**config.mk**
```make
export PLATFORM = asap7
export DESIGN_NAME = axil_read_arbiter
export DESIGN_NICKNAME = d
export VERILOG_FILES = /design/src/rtl/axil_pkg.sv /design/src/rtl/axil_rr_arbiter.sv /design/src/rtl/axil_read_arbiter.sv
export SDC_FILE = /design/constraint.sdc
export NUM_CORES = 1
export LEC_CHECK = 0
export BUFFER_PORTS_ARGS = -buffer_cell BUFx2_ASAP7_75t_R
export CAP_MARGIN = 20
export CORE_MARGIN = 0.5
export CORE_UTILIZATION = 50
export CORNER = WC
export DETAILED_ROUTE_END_ITERATION = 16
export PLACE_DENSITY_LB_ADDON = 0.15
export RECOVER_POWER = 100
export SLEW_MARGIN = 20
export SYNTH_ARGS = -nofsm -noshare
export SYNTH_HDL_FRONTEND = slang
export SYNTH_HIERARCHICAL = 1
export SYNTH_MINIMUM_KEEP_SIZE = 0
export SYNTH_SLANG_ARGS = --single-unit
```
**constraint.sdc**
```tcl
# times in ps, capacitances in fF
create_clock -name ACLK -period 835 [get_ports ACLK]
set_input_delay 41.75 -clock ACLK [delete_from_list [all_inputs] [get_ports ACLK]]
set_output_delay 41.75 -clock ACLK [all_outputs]
set_load 2 [all_outputs]
```
**src/rtl/axil_pkg.sv**
```systemverilog
// Shared definitions for the AXI4-Lite read arbiter slice.
//   axil_rd_state_e : read-sequencer FSM state (IDLE -> ADDR -> DATA -> RESP)
//   RESP_*          : AXI RRESP encodings
//   ARPROT_DEFAULT  : protection attributes driven on every read address
package axil_pkg;

    typedef enum logic [1:0] {
        ST_IDLE = 2'd0,
        ST_ADDR = 2'd1,
        ST_DATA = 2'd2,
        ST_RESP = 2'd3
    } axil_rd_state_e;

    localparam logic [1:0] RESP_OKAY   = 2'b00;
    localparam logic [1:0] RESP_EXOKAY = 2'b01;
    localparam logic [1:0] RESP_SLVERR = 2'b10;
    localparam logic [1:0] RESP_DECERR = 2'b11;

    localparam logic [2:0] ARPROT_DEFAULT = 3'b000;

endpackage

```
**src/rtl/axil_rr_arbiter.sv**
```systemverilog
// Combinational round-robin picker.
//   req : request vector
//   ptr : index of the most recent grant; search starts at ptr+1 and wraps
//   gnt : one-hot grant (all zero when no request)
//   idx : encoded index of the granted bit
//   any : at least one request present
// The pointer register lives in the parent.
module axil_rr_arbiter #(
    parameter int unsigned NREQ = 4,
    parameter int unsigned IW   = 2
) (
    input  logic [NREQ-1:0] req,
    input  logic [IW-1:0]   ptr,
    output logic [NREQ-1:0] gnt,
    output logic [IW-1:0]   idx,
    output logic            any
);

    logic          hi_found;
    logic [IW-1:0] hi_idx;
    logic [IW-1:0] lo_idx;

    // Two passes over a fixed-order loop: the first set bit strictly above
    // ptr wins; failing that, the lowest set bit overall (the wrap case).
    always_comb begin
        hi_found = 1'b0;
        hi_idx   = '0;
        lo_idx   = '0;
        any      = 1'b0;
        for (int unsigned i = 0; i < NREQ; i++) begin
            if (req[i] && !any) begin
                any    = 1'b1;
                lo_idx = IW'(i);
            end
            if (req[i] && (IW'(i) > ptr) && !hi_found) begin
                hi_found = 1'b1;
                hi_idx   = IW'(i);
            end
        end
        idx = hi_found ? hi_idx : lo_idx;
    end

    always_comb begin
        gnt = '0;
        for (int unsigned i = 0; i < NREQ; i++) begin
            if (any && (IW'(i) == idx)) begin
                gnt[i] = 1'b1;
            end
        end
    end

endmodule

```
**src/rtl/axil_read_arbiter.sv**
```systemverilog
// Shares one AXI4-Lite read master channel (AR + R) among NREQ requesters.
// Round-robin grant, one outstanding read; every output is a flop.
//   ACLK, ARESETn        : clock, asynchronous active-low reset
//   req_valid/req_addr   : per-requester read requests (addr flattened, AW each)
//   req_ready            : one-cycle one-hot accept pulse
//   rsp_valid/rsp_ready  : one-hot response handshake, held until taken
//   rsp_data/rsp_resp    : returned RDATA / RRESP (unmodified)
//   AR*/R*               : AXI4-Lite read address and read data channels
module axil_read_arbiter
    import axil_pkg::*;
#(
    parameter int unsigned NREQ = 4,
    parameter int unsigned AW   = 32,
    parameter int unsigned DW   = 32
) (
    input  logic               ACLK,
    input  logic               ARESETn,
    input  logic [NREQ-1:0]    req_valid,
    input  logic [NREQ*AW-1:0] req_addr,
    output logic [NREQ-1:0]    req_ready,
    output logic [NREQ-1:0]    rsp_valid,
    input  logic [NREQ-1:0]    rsp_ready,
    output logic [DW-1:0]      rsp_data,
    output logic [1:0]         rsp_resp,
    output logic               ARVALID,
    input  logic               ARREADY,
    output logic [AW-1:0]      ARADDR,
    output logic [2:0]         ARPROT,
    input  logic               RVALID,
    output logic               RREADY,
    input  logic [DW-1:0]      RDATA,
    input  logic [1:0]         RRESP
);

    localparam int unsigned IW = $clog2(NREQ);

    axil_rd_state_e  state_q, state_d;
    logic [IW-1:0]   ptr_q, ptr_d;
    logic [NREQ-1:0] gnt_q, gnt_d;
    logic [NREQ-1:0] req_ready_q, req_ready_d;
    logic [NREQ-1:0] rsp_valid_q, rsp_valid_d;
    logic [AW-1:0]   araddr_q, araddr_d;
    logic            arvalid_q, arvalid_d;
    logic            rready_q, rready_d;
    logic [DW-1:0]   rsp_data_q, rsp_data_d;
    logic [1:0]      rsp_resp_q, rsp_resp_d;

    logic [NREQ-1:0] arb_gnt;
    logic [IW-1:0]   arb_idx;
    logic            arb_any;
    logic [AW-1:0]   addr_sel;

    axil_rr_arbiter #(
        .NREQ (NREQ),
        .IW   (IW)
    ) u_arb (
        .req  (req_valid),
        .ptr  (ptr_q),
        .gnt  (arb_gnt),
        .idx  (arb_idx),
        .any  (arb_any)
    );

    // One-hot address mux driven straight from the grant vector.
    always_comb begin
        addr_sel = '0;
        for (int unsigned i = 0; i < NREQ; i++) begin
            if (arb_gnt[i]) begin
                addr_sel = req_addr[i*AW +: AW];
            end
        end
    end

    always_comb begin
        state_d     = state_q;
        ptr_d       = ptr_q;
        gnt_d       = gnt_q;
        req_ready_d = '0;
        rsp_valid_d = rsp_valid_q;
        araddr_d    = araddr_q;
        arvalid_d   = arvalid_q;
        rready_d    = rready_q;
        rsp_data_d  = rsp_data_q;
        rsp_resp_d  = rsp_resp_q;

        unique case (state_q)
            ST_IDLE: begin
                if (arb_any) begin
                    req_ready_d = arb_gnt;
                    gnt_d       = arb_gnt;
                    araddr_d    = addr_sel;
                    ptr_d       = arb_idx;
                    state_d     = ST_ADDR;
                end
            end
            ST_ADDR: begin
                // ARVALID rises on the first ADDR cycle and is only cleared
                // by the handshake, which also raises RREADY in the same
                // edge so the two are never high together.
                if (arvalid_q && ARREADY) begin
                    arvalid_d = 1'b0;
                    rready_d  = 1'b1;
                    state_d   = ST_DATA;
                end else begin
                    arvalid_d = 1'b1;
                end
            end
            ST_DATA: begin
                if (rready_q && RVALID) begin
                    rready_d    = 1'b0;
                    rsp_data_d  = RDATA;
                    rsp_resp_d  = RRESP;
                    rsp_valid_d = gnt_q;
                    state_d     = ST_RESP;
                end
            end
            ST_RESP: begin
                // Only the granted requester's rsp_ready counts.
                if ((rsp_ready & rsp_valid_q) != '0) begin
                    rsp_valid_d = '0;
                    state_d     = ST_IDLE;
                end
            end
            default: state_d = ST_IDLE;
        endcase
    end

    always_ff @(posedge ACLK or negedge ARESETn) begin
        if (!ARESETn) begin
            state_q     <= ST_IDLE;
            ptr_q       <= IW'(NREQ - 1);
            gnt_q       <= '0;
            req_ready_q <= '0;
            rsp_valid_q <= '0;
            araddr_q    <= '0;
            arvalid_q   <= 1'b0;
            rready_q    <= 1'b0;
            rsp_data_q  <= '0;
            rsp_resp_q  <= '0;
        end else begin
            state_q     <= state_d;
            ptr_q       <= ptr_d;
            gnt_q       <= gnt_d;
            req_ready_q <= req_ready_d;
            rsp_valid_q <= rsp_valid_d;
            araddr_q    <= araddr_d;
            arvalid_q   <= arvalid_d;
            rready_q    <= rready_d;
            rsp_data_q  <= rsp_data_d;
            rsp_resp_q  <= rsp_resp_d;
        end
    end

    assign req_ready = req_ready_q;
    assign rsp_valid = rsp_valid_q;
    assign rsp_data  = rsp_data_q;
    assign rsp_resp  = rsp_resp_q;
    assign ARVALID   = arvalid_q;
    assign ARADDR    = araddr_q;
    assign ARPROT    = ARPROT_DEFAULT;
    assign RREADY    = rready_q;

endmodule
```
# Word level (Yosys, flattened, before mapping)
# Cells that the tools add are included.
# op_classes
reduce_logical,29
eq_ne,10
n_bitwise,1
magnitude_cmp,3
mux,36
# op_table
op,n
$mux 32,4
$mux 2,9
$mux 1,16
$mux 4,4
$logic_and 1x1->1,14
$pmux 2 s4,1
$pmux 4 s2,1
$ne 2x2->1 const B,3
$reduce_and 3->1,2
$logic_not 1->1,5
$and 4x4->4,1
$eq 2x2->1 const A,2
$eq 2x2->1 const B,2
$gt 2x2->1 const A,2
$logic_not 2->1,2
$reduce_and 2->1,2
$reduce_and 4->1,1
$reduce_bool 2->1,2
$reduce_bool 4->1,1
$eq 1x2->1 const A,1
$eq 2x1->1 const B,1
$gt 1x2->1 const A,1
$ne 2x1->1 const B,1
$pmux 1 s2,1
# totals
out_inout_bits,79
reg_bits,84
in_bits,174
wordCells,89

# Depth between registers and ports, before layout
# Gate-level depths: netlist of the first run.
# logic_depth
word_depth,18
ltp_mapped,10

# Cells and area by module
# The synthesis of the first run kept the hierarchy.
# modules_own_cells
module,n_inst,cells_per_inst,area_each_um2,seq_area_each_um2
axil_read_arbiter,1,550,73.396,31.843
axil_rr_arbiter,1,33,3.193,0.000

# Least setup slack after synthesis of the first run
# Ideal clock, no wire load.
# synth_timing
path_kind,reg-to-reg
from,reg ptr_q[1]
to,reg araddr_q[0] (netlist: ARADDR[0])
synth_period_minus_slack_ps,466.3
path_stages_with_launch,11
n_path_buf,2
slack_ps,368.7
t_arrival_ps,426.9
setup_time_ps,39.3
cell_sequence,DFFASRHQNx1 > INVx1 > INVx1 > AO21x1 > AO22x1 > AND2x2 > BUFx3 > BUFx2 > OR3x1 > AO221x1 > AOI22x1
# synth_lines
item,line_no,source
from (decl),axil_read_arbiter.sv:38,"logic [IW-1:0] ptr_q, ptr_d;"
from (signal assigned),axil_read_arbiter.sv:131,ptr_q <= IW'(NREQ - 1);
from (signal assigned),axil_read_arbiter.sv:142,ptr_q <= ptr_d;
$gt 1x2->1,axil_rr_arbiter.sv:35,if (req[i] && (IW'(i) > ptr) && !hi_found) begin
$logic_and 1x1->1,axil_rr_arbiter.sv:35,
$mux 1,axil_rr_arbiter.sv:35,
$logic_not 1->1,axil_rr_arbiter.sv:35,
$logic_and 1x1->1,axil_rr_arbiter.sv:35,
$mux 1,axil_rr_arbiter.sv:35,
$logic_not 1->1,axil_rr_arbiter.sv:35,
$logic_and 1x1->1,axil_rr_arbiter.sv:35,
$mux 2 / $mux 1 (equally long branches),axil_rr_arbiter.sv:35,
$mux 2 (*),axil_rr_arbiter.sv:40,idx = hi_found ? hi_idx : lo_idx;
$eq 1x2->1 (*),axil_rr_arbiter.sv:46,if (any && (IW'(i) == idx)) begin
$logic_and 1x1->1 (*),axil_rr_arbiter.sv:46,
$mux 1 (*),axil_rr_arbiter.sv:46,
named net arb_gnt[1],axil_read_arbiter.sv:48,logic [NREQ-1:0] arb_gnt;
$mux 32 (*) (3 in a row),axil_read_arbiter.sv:68,if (arb_gnt[i]) begin
to (signal assigned),axil_read_arbiter.sv:146,araddr_q <= araddr_d;
to (decl),axil_read_arbiter.sv:42,"logic [AW-1:0] araddr_q, araddr_d;"
# The timed path passes the listed nets; every way through them passes the cells marked *.
# A chain may end at the register's enable or synchronous reset.

# Final worst setup path of the first run
# layout_timing
from,reg ptr_q[1]
to,reg araddr_q[4] (netlist: ARADDR[4])
# Same word-level chain as after synthesis.

==> results.py, run 1 <==
metrics = {
    "status": {
        "status": "finished, violations left",
        "violations": "max-slew violations",
    },
    "layout": {
        "diodes": 0,
        "nNetsFinal": 1181,
        "area_delta_synth_final_pct": 39.79,
        "drive_above_1_share": 0.4263,
        "fillers": 754,
    },
    "run": {
        "maxCapViolations": 0,
    },
    "timing": {
        "slew_violations": 118,
        "fin_crit_sh": 0.8757,
        "setup_viol": 0,
        "whs_ps": 5.666,
        "setup_tns_ps": 0,
        "fin_crit_ps": 731.2,
        "fmax_ghz": 1.368,
        "worst_pin_slew_ps": 415.0,
        "hold_viol": 0,
        "clock-skew-final_ps": 7.895,
        "grt_setup_unrepaired": "no",
        "slew_headroom": -0.2968,
    },
    "yosys": {
        "synth_top_area_share": 0.4158,
        "synth_area_um2": 76.59,
        "syn_area_per_cell_um2": 0.1314,
        "ys_ff_latch": 84,
        "synth_area_leaders": "DFFASRHQNx1 (42%), AOI21x1 (10%), INVx1 (8.8%)",
        "yosys_warnings": 33,
        "ys_types": 32,
        "seq_area_frac_synth": 0.4158,
        "synth_top_area_cell": "DFFASRHQNx1",
        "synth_cells": 583,
    },
    "power": {
        "leakage_uw": 0.9724,
        "power_density_mw_per_mm2": 5349,
        "ir_drop_v": 0.001482,
    },
    "detailed_routing": {
        "dr.pass1.iters": 4,
        "route.detailed.drc": 0,
        "dr_total_vias": 7107,
        "wire_per_inst_um": 1.735,
        "wl_um": 1910,
        "vias_per_cell": 6.455,
        "final_antenna_net_count": 0,
        "drtIter0Drc": 234,
    },
    "worst_setup_path": {
        "critPathBufInv": 4,
        "slowest_delay_ps": 134,
        "arrival_ps": 799,
        "end_kind": "flop",
        "cpLargestDelayFamily": "buffers and inverters",
        "crit_slowest_cell": "BUFx2",
        "startpoint_type": "flop",
        "cp_max_fo": 34,
        "path_cells": "INVx1, INVx1, AO21x1, AO22x1, AND2x2, BUFx2, OR3x1, AO221x1, AOI22x1, BUFx2",
        "crit_type": "reg2reg",
        "cp.required_ps": 902,
    },
    "clocking": {
        "clkSinkCount": 84,
        "cts_inserted_buffers": 9,
        "clk_pin_slew_ps": 38,
        "postCtsSetupRepairBufs": 0,
        "cts_tree": "done",
        "htreeDepth": 3,
        "clk_latency_ps": 96,
        "root_buffer": "BUFx4",
        "cts_resized": 0,
        "cts.path.max_buffers": 2,
    },
    "floorplanning": {
        "coreArea_um2": 149.6,
        "rows": 45,
        "die-area_um2": 178.9,
        "start_util": 0.5120,
        "ioPinCount": 253,
        "die_w_um": 13.38,
        "die_y_um": 13.38,
    },
    "global_routing": {
        "grt-ovfl-total": 0,
        "gr-usage-all-layers": 0.1272,
        "grt_pass1_vias": 6815,
        "grt_max_degree": 71,
        "grt_pass1_wl_um": 2949,
    },
    "placed_design": {
        "gp_congestion": 0.5790,
        "dp_hpwl_um": 1313,
        "io_buffer_count": 249,
    },
    "worst_hold_path": {
        "hold_class": "in2reg",
    },
}
## layer usage
metal / share of wire / up-vias / global-route usage / wire length, um
M7: 0 / - / 0 / 0
M3: 0.50 / 607 / 0.2612 / 958
M6: 0.0016 / 0 / 0 / 3
M5: 0.080 / 2 / 0.06754 / 153
M2: 0.30 / 3652 / 0.2641 / 576
M1: - / 2673 / - / -
M4: 0.11 / 173 / 0.03059 / 218
## area by class of cell
class | instances | area (um^2) | share of cell area
Timing Repair Buffer | 374 | 27.64 | 0.2582
Tap cell | 90 | 2.624 | 0.02451
Multi-Input combinational cell | 294 | 32.69 | 0.3053
Clock inverter | 5 | 0.4374 | 0.004086
Sequential cell | 84 | 31.84 | 0.2974
Tie cell | 87 | 3.805 | 0.03554
Clock buffer | 10 | 1.123 | 0.01049
Inverter | 157 | 6.896 | 0.06442
## Yosys cell counts (all sizes together)
library cell / instances
AND2: 9
AND3: 3
AND4: 1
AND5: 4
AO21: 50
AO22: 2
AO221: 34
AO32: 2
AOI21: 66
AOI22: 33
AOI221: 2
BUF: 46
DFFASRHQN: 84
INV: 157
NAND2: 4
NAND3: 1
NOR2: 35
OA21: 9
OA22: 1
OAI21: 1
OAI22: 1
OR2: 2
OR3: 34
TIEHI: 1
TIELO: 1
## worst reg2reg max path, delay by kind of cell, from the launching register on
family	cells	stage delay, ps
AND/OR/NAND/NOR	2	169
flip-flops	1	92
buffers and inverters	4	294
AO/OA/AOI/OAI	4	149
## what timing repair did
| action | 4_1_cts | 5_1_grt |
|---|---|---|
| hold endpoints to repair | 121 | 22 |
| hold buffers | 91 | 25 |
| endpoints found under the setup margin | 0 | 0 |
## sequential cells by signal, summed over array words and instances (netlist names)
name / cells
RREADY: 1
gnt_q: 4
rsp_data: 32
rsp_resp: 2
ARADDR: 32
req_ready: 4
rsp_valid: 4
state_q: 2
ARVALID: 1
ptr_q: 2
## worst paths after layout
check / startpoint / to / slack [ps] / depth (start not counted)
worst max-delay path: ptr_q[1] / ARADDR[4] / 104 / 10
worst min-delay path: req_addr[112] / ARADDR[16] / 6 / 4
worst max register to register: ptr_q[1] / ARADDR[4] / 104 / 10
worst min register to register: ARADDR[5] / ARADDR[5] / 83 / 1
max in group asynchronous: ARESETn / ARADDR[7] / 520 / 3
min in group asynchronous: ARESETn / RREADY / 48 / 2
## metrics by stage
stage                     power, uW  setup WS, ps  utilization  cell area (um^2)  instances
after global placement        499.1         216.2       0.6477             96.88        968
final                         572.7         103.8       0.7157             107.1       1101
after floorplan               435.0         368.7            -             80.31        668
after detailed placement      504.8         201.7       0.6477             96.88        968
after CTS                     564.2         197.5       0.7024             105.1       1074
after global routing          594.2         81.14       0.7157             107.1       1101
## report_power, final
group          internal [uW]  switching (uW)
clock                   21.7            33.2
combinational            153             168
sequential               162            33.6
total                    337             235
## cell usage in the layout, fill, tap and decap left out, types with 3 or more instances in the layout
master / Yosys / routed
NAND2x1: 4 / 4
AO221x1: 34 / 34
AOI21x1: 66 / 66
TIEHIx1: 1 / 84
OA21x2: 9 / 9
TIELOx1: 1 / 3
AOI22x1: 33 / 33
AND3x1: 3 / 3
DFFASRHQNx1: 84 / 84
BUFx2: 23 / 372
AO21x2: 19 / 19
INVx1: 154 / 155
AND5x1: 4 / 4
OR3x1: 34 / 34
NOR2x1: 35 / 35
BUFx4: 0 / 9
INVx3: 2 / 3
AO21x1: 31 / 31
AND2x2: 9 / 9
## cells by family after synthesis
| kind of cell | synth area share |
|---|---|
| flops | 0.4158 |
| other cells | 0.001142 |
| buf+inv | 0.1563 |
| compound gates | 0.3179 |
| simple gates | 0.1089 |
Note: power is estimated with default switching activity, not from simulation.
==> run 2, diff against run 1 <==
- REMOVE_ABC_BUFFERS: unset -> 1
==> run 2 against run 1 <==
The run still ends with max-slew violations unresolved. Sequential share of layout area grew 0.34 points. Register-to-register slack better by 39 ps. Critical path depth shrank 1. Via count fell by 2.9%. Die area did not move. Sequential power is essentially flat. Utilization decreased by 0.81 points. Sequential cell count unchanged. Worst hold slack hardly changed. Clock skew down 0.73 ps. Global-route usage fell by 0.12 points. Worst setup slack gained 39 ps. Critical path type unchanged. Highest routed layer is now M5.
==> results.py, run 2 (same netlist as run 1, synthesis figures left out) <==
metrics = {
    "status": {
        "status": "finished, violations left",
        "violations": "max-slew violations",
    },
    "worst_hold_path": {
        "holdCritStartpoint": "req_addr[103]",
        "hold_path_depth": 4,
        "hold_class": "in2reg",
        "holdPathEnd": "ARADDR[7]",
    },
    "placed_design": {
        "dp.cells": 970,
        "dp_hpwl_um": 1289,
        "gp_congestion": 0.5529,
        "io_buffer_count": 249,
        "dpl_worst_slack_ps": 214.3,
    },
    "worst_setup_path": {
        "crit_type": "reg2reg",
        "rr_worst_depth": 9,
        "cp_max_fo": 29,
        "timing.rr.start": "ptr_q[1]",
        "reg2reg_to": "ARADDR[4]",
        "arrival_ps": 754,
        "end_kind": "flop",
        "r2r_slack_ps": 143,
        "cp.required_ps": 897,
        "startpoint_type": "flop",
    },
    "clocking": {
        "clk_pin_slew_ps": 39,
        "clkSinkCount": 84,
        "cts_inserted_buffers": 9,
        "cts.path.max_buffers": 2,
        "cts_resized": 0,
        "clk_latency_ps": 94,
        "htreeDepth": 3,
        "root_buffer": "BUFx4",
        "cts_tree": "done",
    },
    "detailed_routing": {
        "final_antenna_net_count": 0,
        "wire_per_inst_um": 1.722,
        "vias_per_cell": 6.382,
        "drtIter0Drc": 266,
        "dr_total_vias": 6899,
        "dr.pass1.iters": 4,
        "wl_um": 1862,
        "route.detailed.drc": 0,
    },
    "layout": {
        "mostFrequentLayoutCell": "BUFx2",
        "seq_area_um2": 31.84,
        "final_cell_mix": "BUFx2 (352), INVx1 (156), DFFASRHQNx1 (84), TIEHIx1 (84), AOI21x1 (66)",
        "nNetsFinal": 1160,
        "diodes": 0,
        "multi_input_area_um2": 32.69,
        "area_delta_synth_final_pct": 38.21,
        "fillers": 768,
        "final_util": 0.7076,
        "drive_above_1_share": 0.4137,
        "stdcell_count": 1081,
    },
    "power": {
        "leakage_uw": 0.9600,
        "power_density_mw_per_mm2": 5402,
        "ir_drop_v": 0.002075,
    },
    "timing": {
        "hold_viol": 0,
        "slew_violations": 128,
        "setup_slack_ps": 142.9,
        "fmax_ghz": 1.445,
        "grt_setup_unrepaired": "no",
        "setup_viol": 0,
        "whs_ps": 5.656,
        "setup_tns_ps": 0,
        "clock-skew-final_ps": 7.165,
        "fin_crit_sh": 0.8289,
        "slew_headroom": -0.4384,
        "fin_crit_ps": 692.1,
        "worst_pin_slew_ps": 460.3,
    },
    "floorplanning": {
        "die-area_um2": 178.9,
        "ioPinCount": 253,
        "die_y_um": 13.38,
        "rows": 45,
        "start_util": 0.5120,
        "coreArea_um2": 149.6,
        "die_w_um": 13.38,
    },
    "global_routing": {
        "grt-ovfl-total": 0,
        "grt_max_degree": 71,
        "grt_pass1_vias": 6586,
        "gr-usage-all-layers": 0.1260,
        "grt_pass1_wl_um": 2960,
    },
    "run": {
        "maxCapViolations": 0,
    },
}
==> run 2: layout make-up <==
| cell class | instances | area share |
|---|---|---|
| timing repair buffer | 353 | 0.2497 |
| tap | 90 | 0.02479 |
| sequential | 84 | 0.3008 |
| inverter | 157 | 0.06501 |
| clock buffer | 13 | 0.01240 |
| tie | 87 | 0.03595 |
| multi-input combinational | 294 | 0.3088 |
| clock inverter | 3 | 0.002479 |
==> run 2: worst max-delay path, cell delays in order, from the launching register on <==
cell,delay [ps]
DFFASRHQNx1,90
INVx1,73
INVx1,49
AO21x1,41
AO22x1,39
AND2x2,90
BUFx2,126
OR3x1,65
AO221x1,47
AOI22x1,23
==> run 2: timing repair <==
action | CTS | global route
endpoints found under the setup margin | 0 | 0
hold buffers | 76 | 17
setup buffers | 0 | 0
endpoints found under the hold margin | 121 | 16
==> run 2: layer usage <==
layer,up-vias,part of all wire,wire length [um],GRT usage
M7,-,0,0,0
M6,0,0,0,0
M5,0,0.055,103,0.05030
M4,129,0.13,242,0.04087
M3,554,0.47,884,0.2432
M2,3584,0.34,631,0.2866
M1,2632,-,-,-
==> run 2: worst max-delay path by stage <==
stage,start,end,depth (start not counted),slack [ps]
floorplan,ptr_q[1],ARADDR[0],5,-83
global placement,ptr_q[1],ARADDR[18],9,228
detailed placement,ptr_q[1],ARADDR[18],9,214
CTS,ptr_q[1],ARADDR[18],9,211
global route,ptr_q[1],ARADDR[10],9,124
finish,ptr_q[1],ARADDR[4],9,143
==> run 2: metrics by stage <==
stage	total power, uW	cell area [um^2]
detailed placement	506.7	97.00
finish	571.8	105.9
global route	594.9	105.9
floorplan	457.8	75.28
global placement	500.8	97.00
CTS	564.5	104.1
==> run 2: power by group <==
part	leakage [uW]	internal [uW]	switching, uW
Sequential	0.204	162	33.6
Combinational	0.731	153	169
Clock	0.0252	22.5	31.4
Total	0.960	337	234
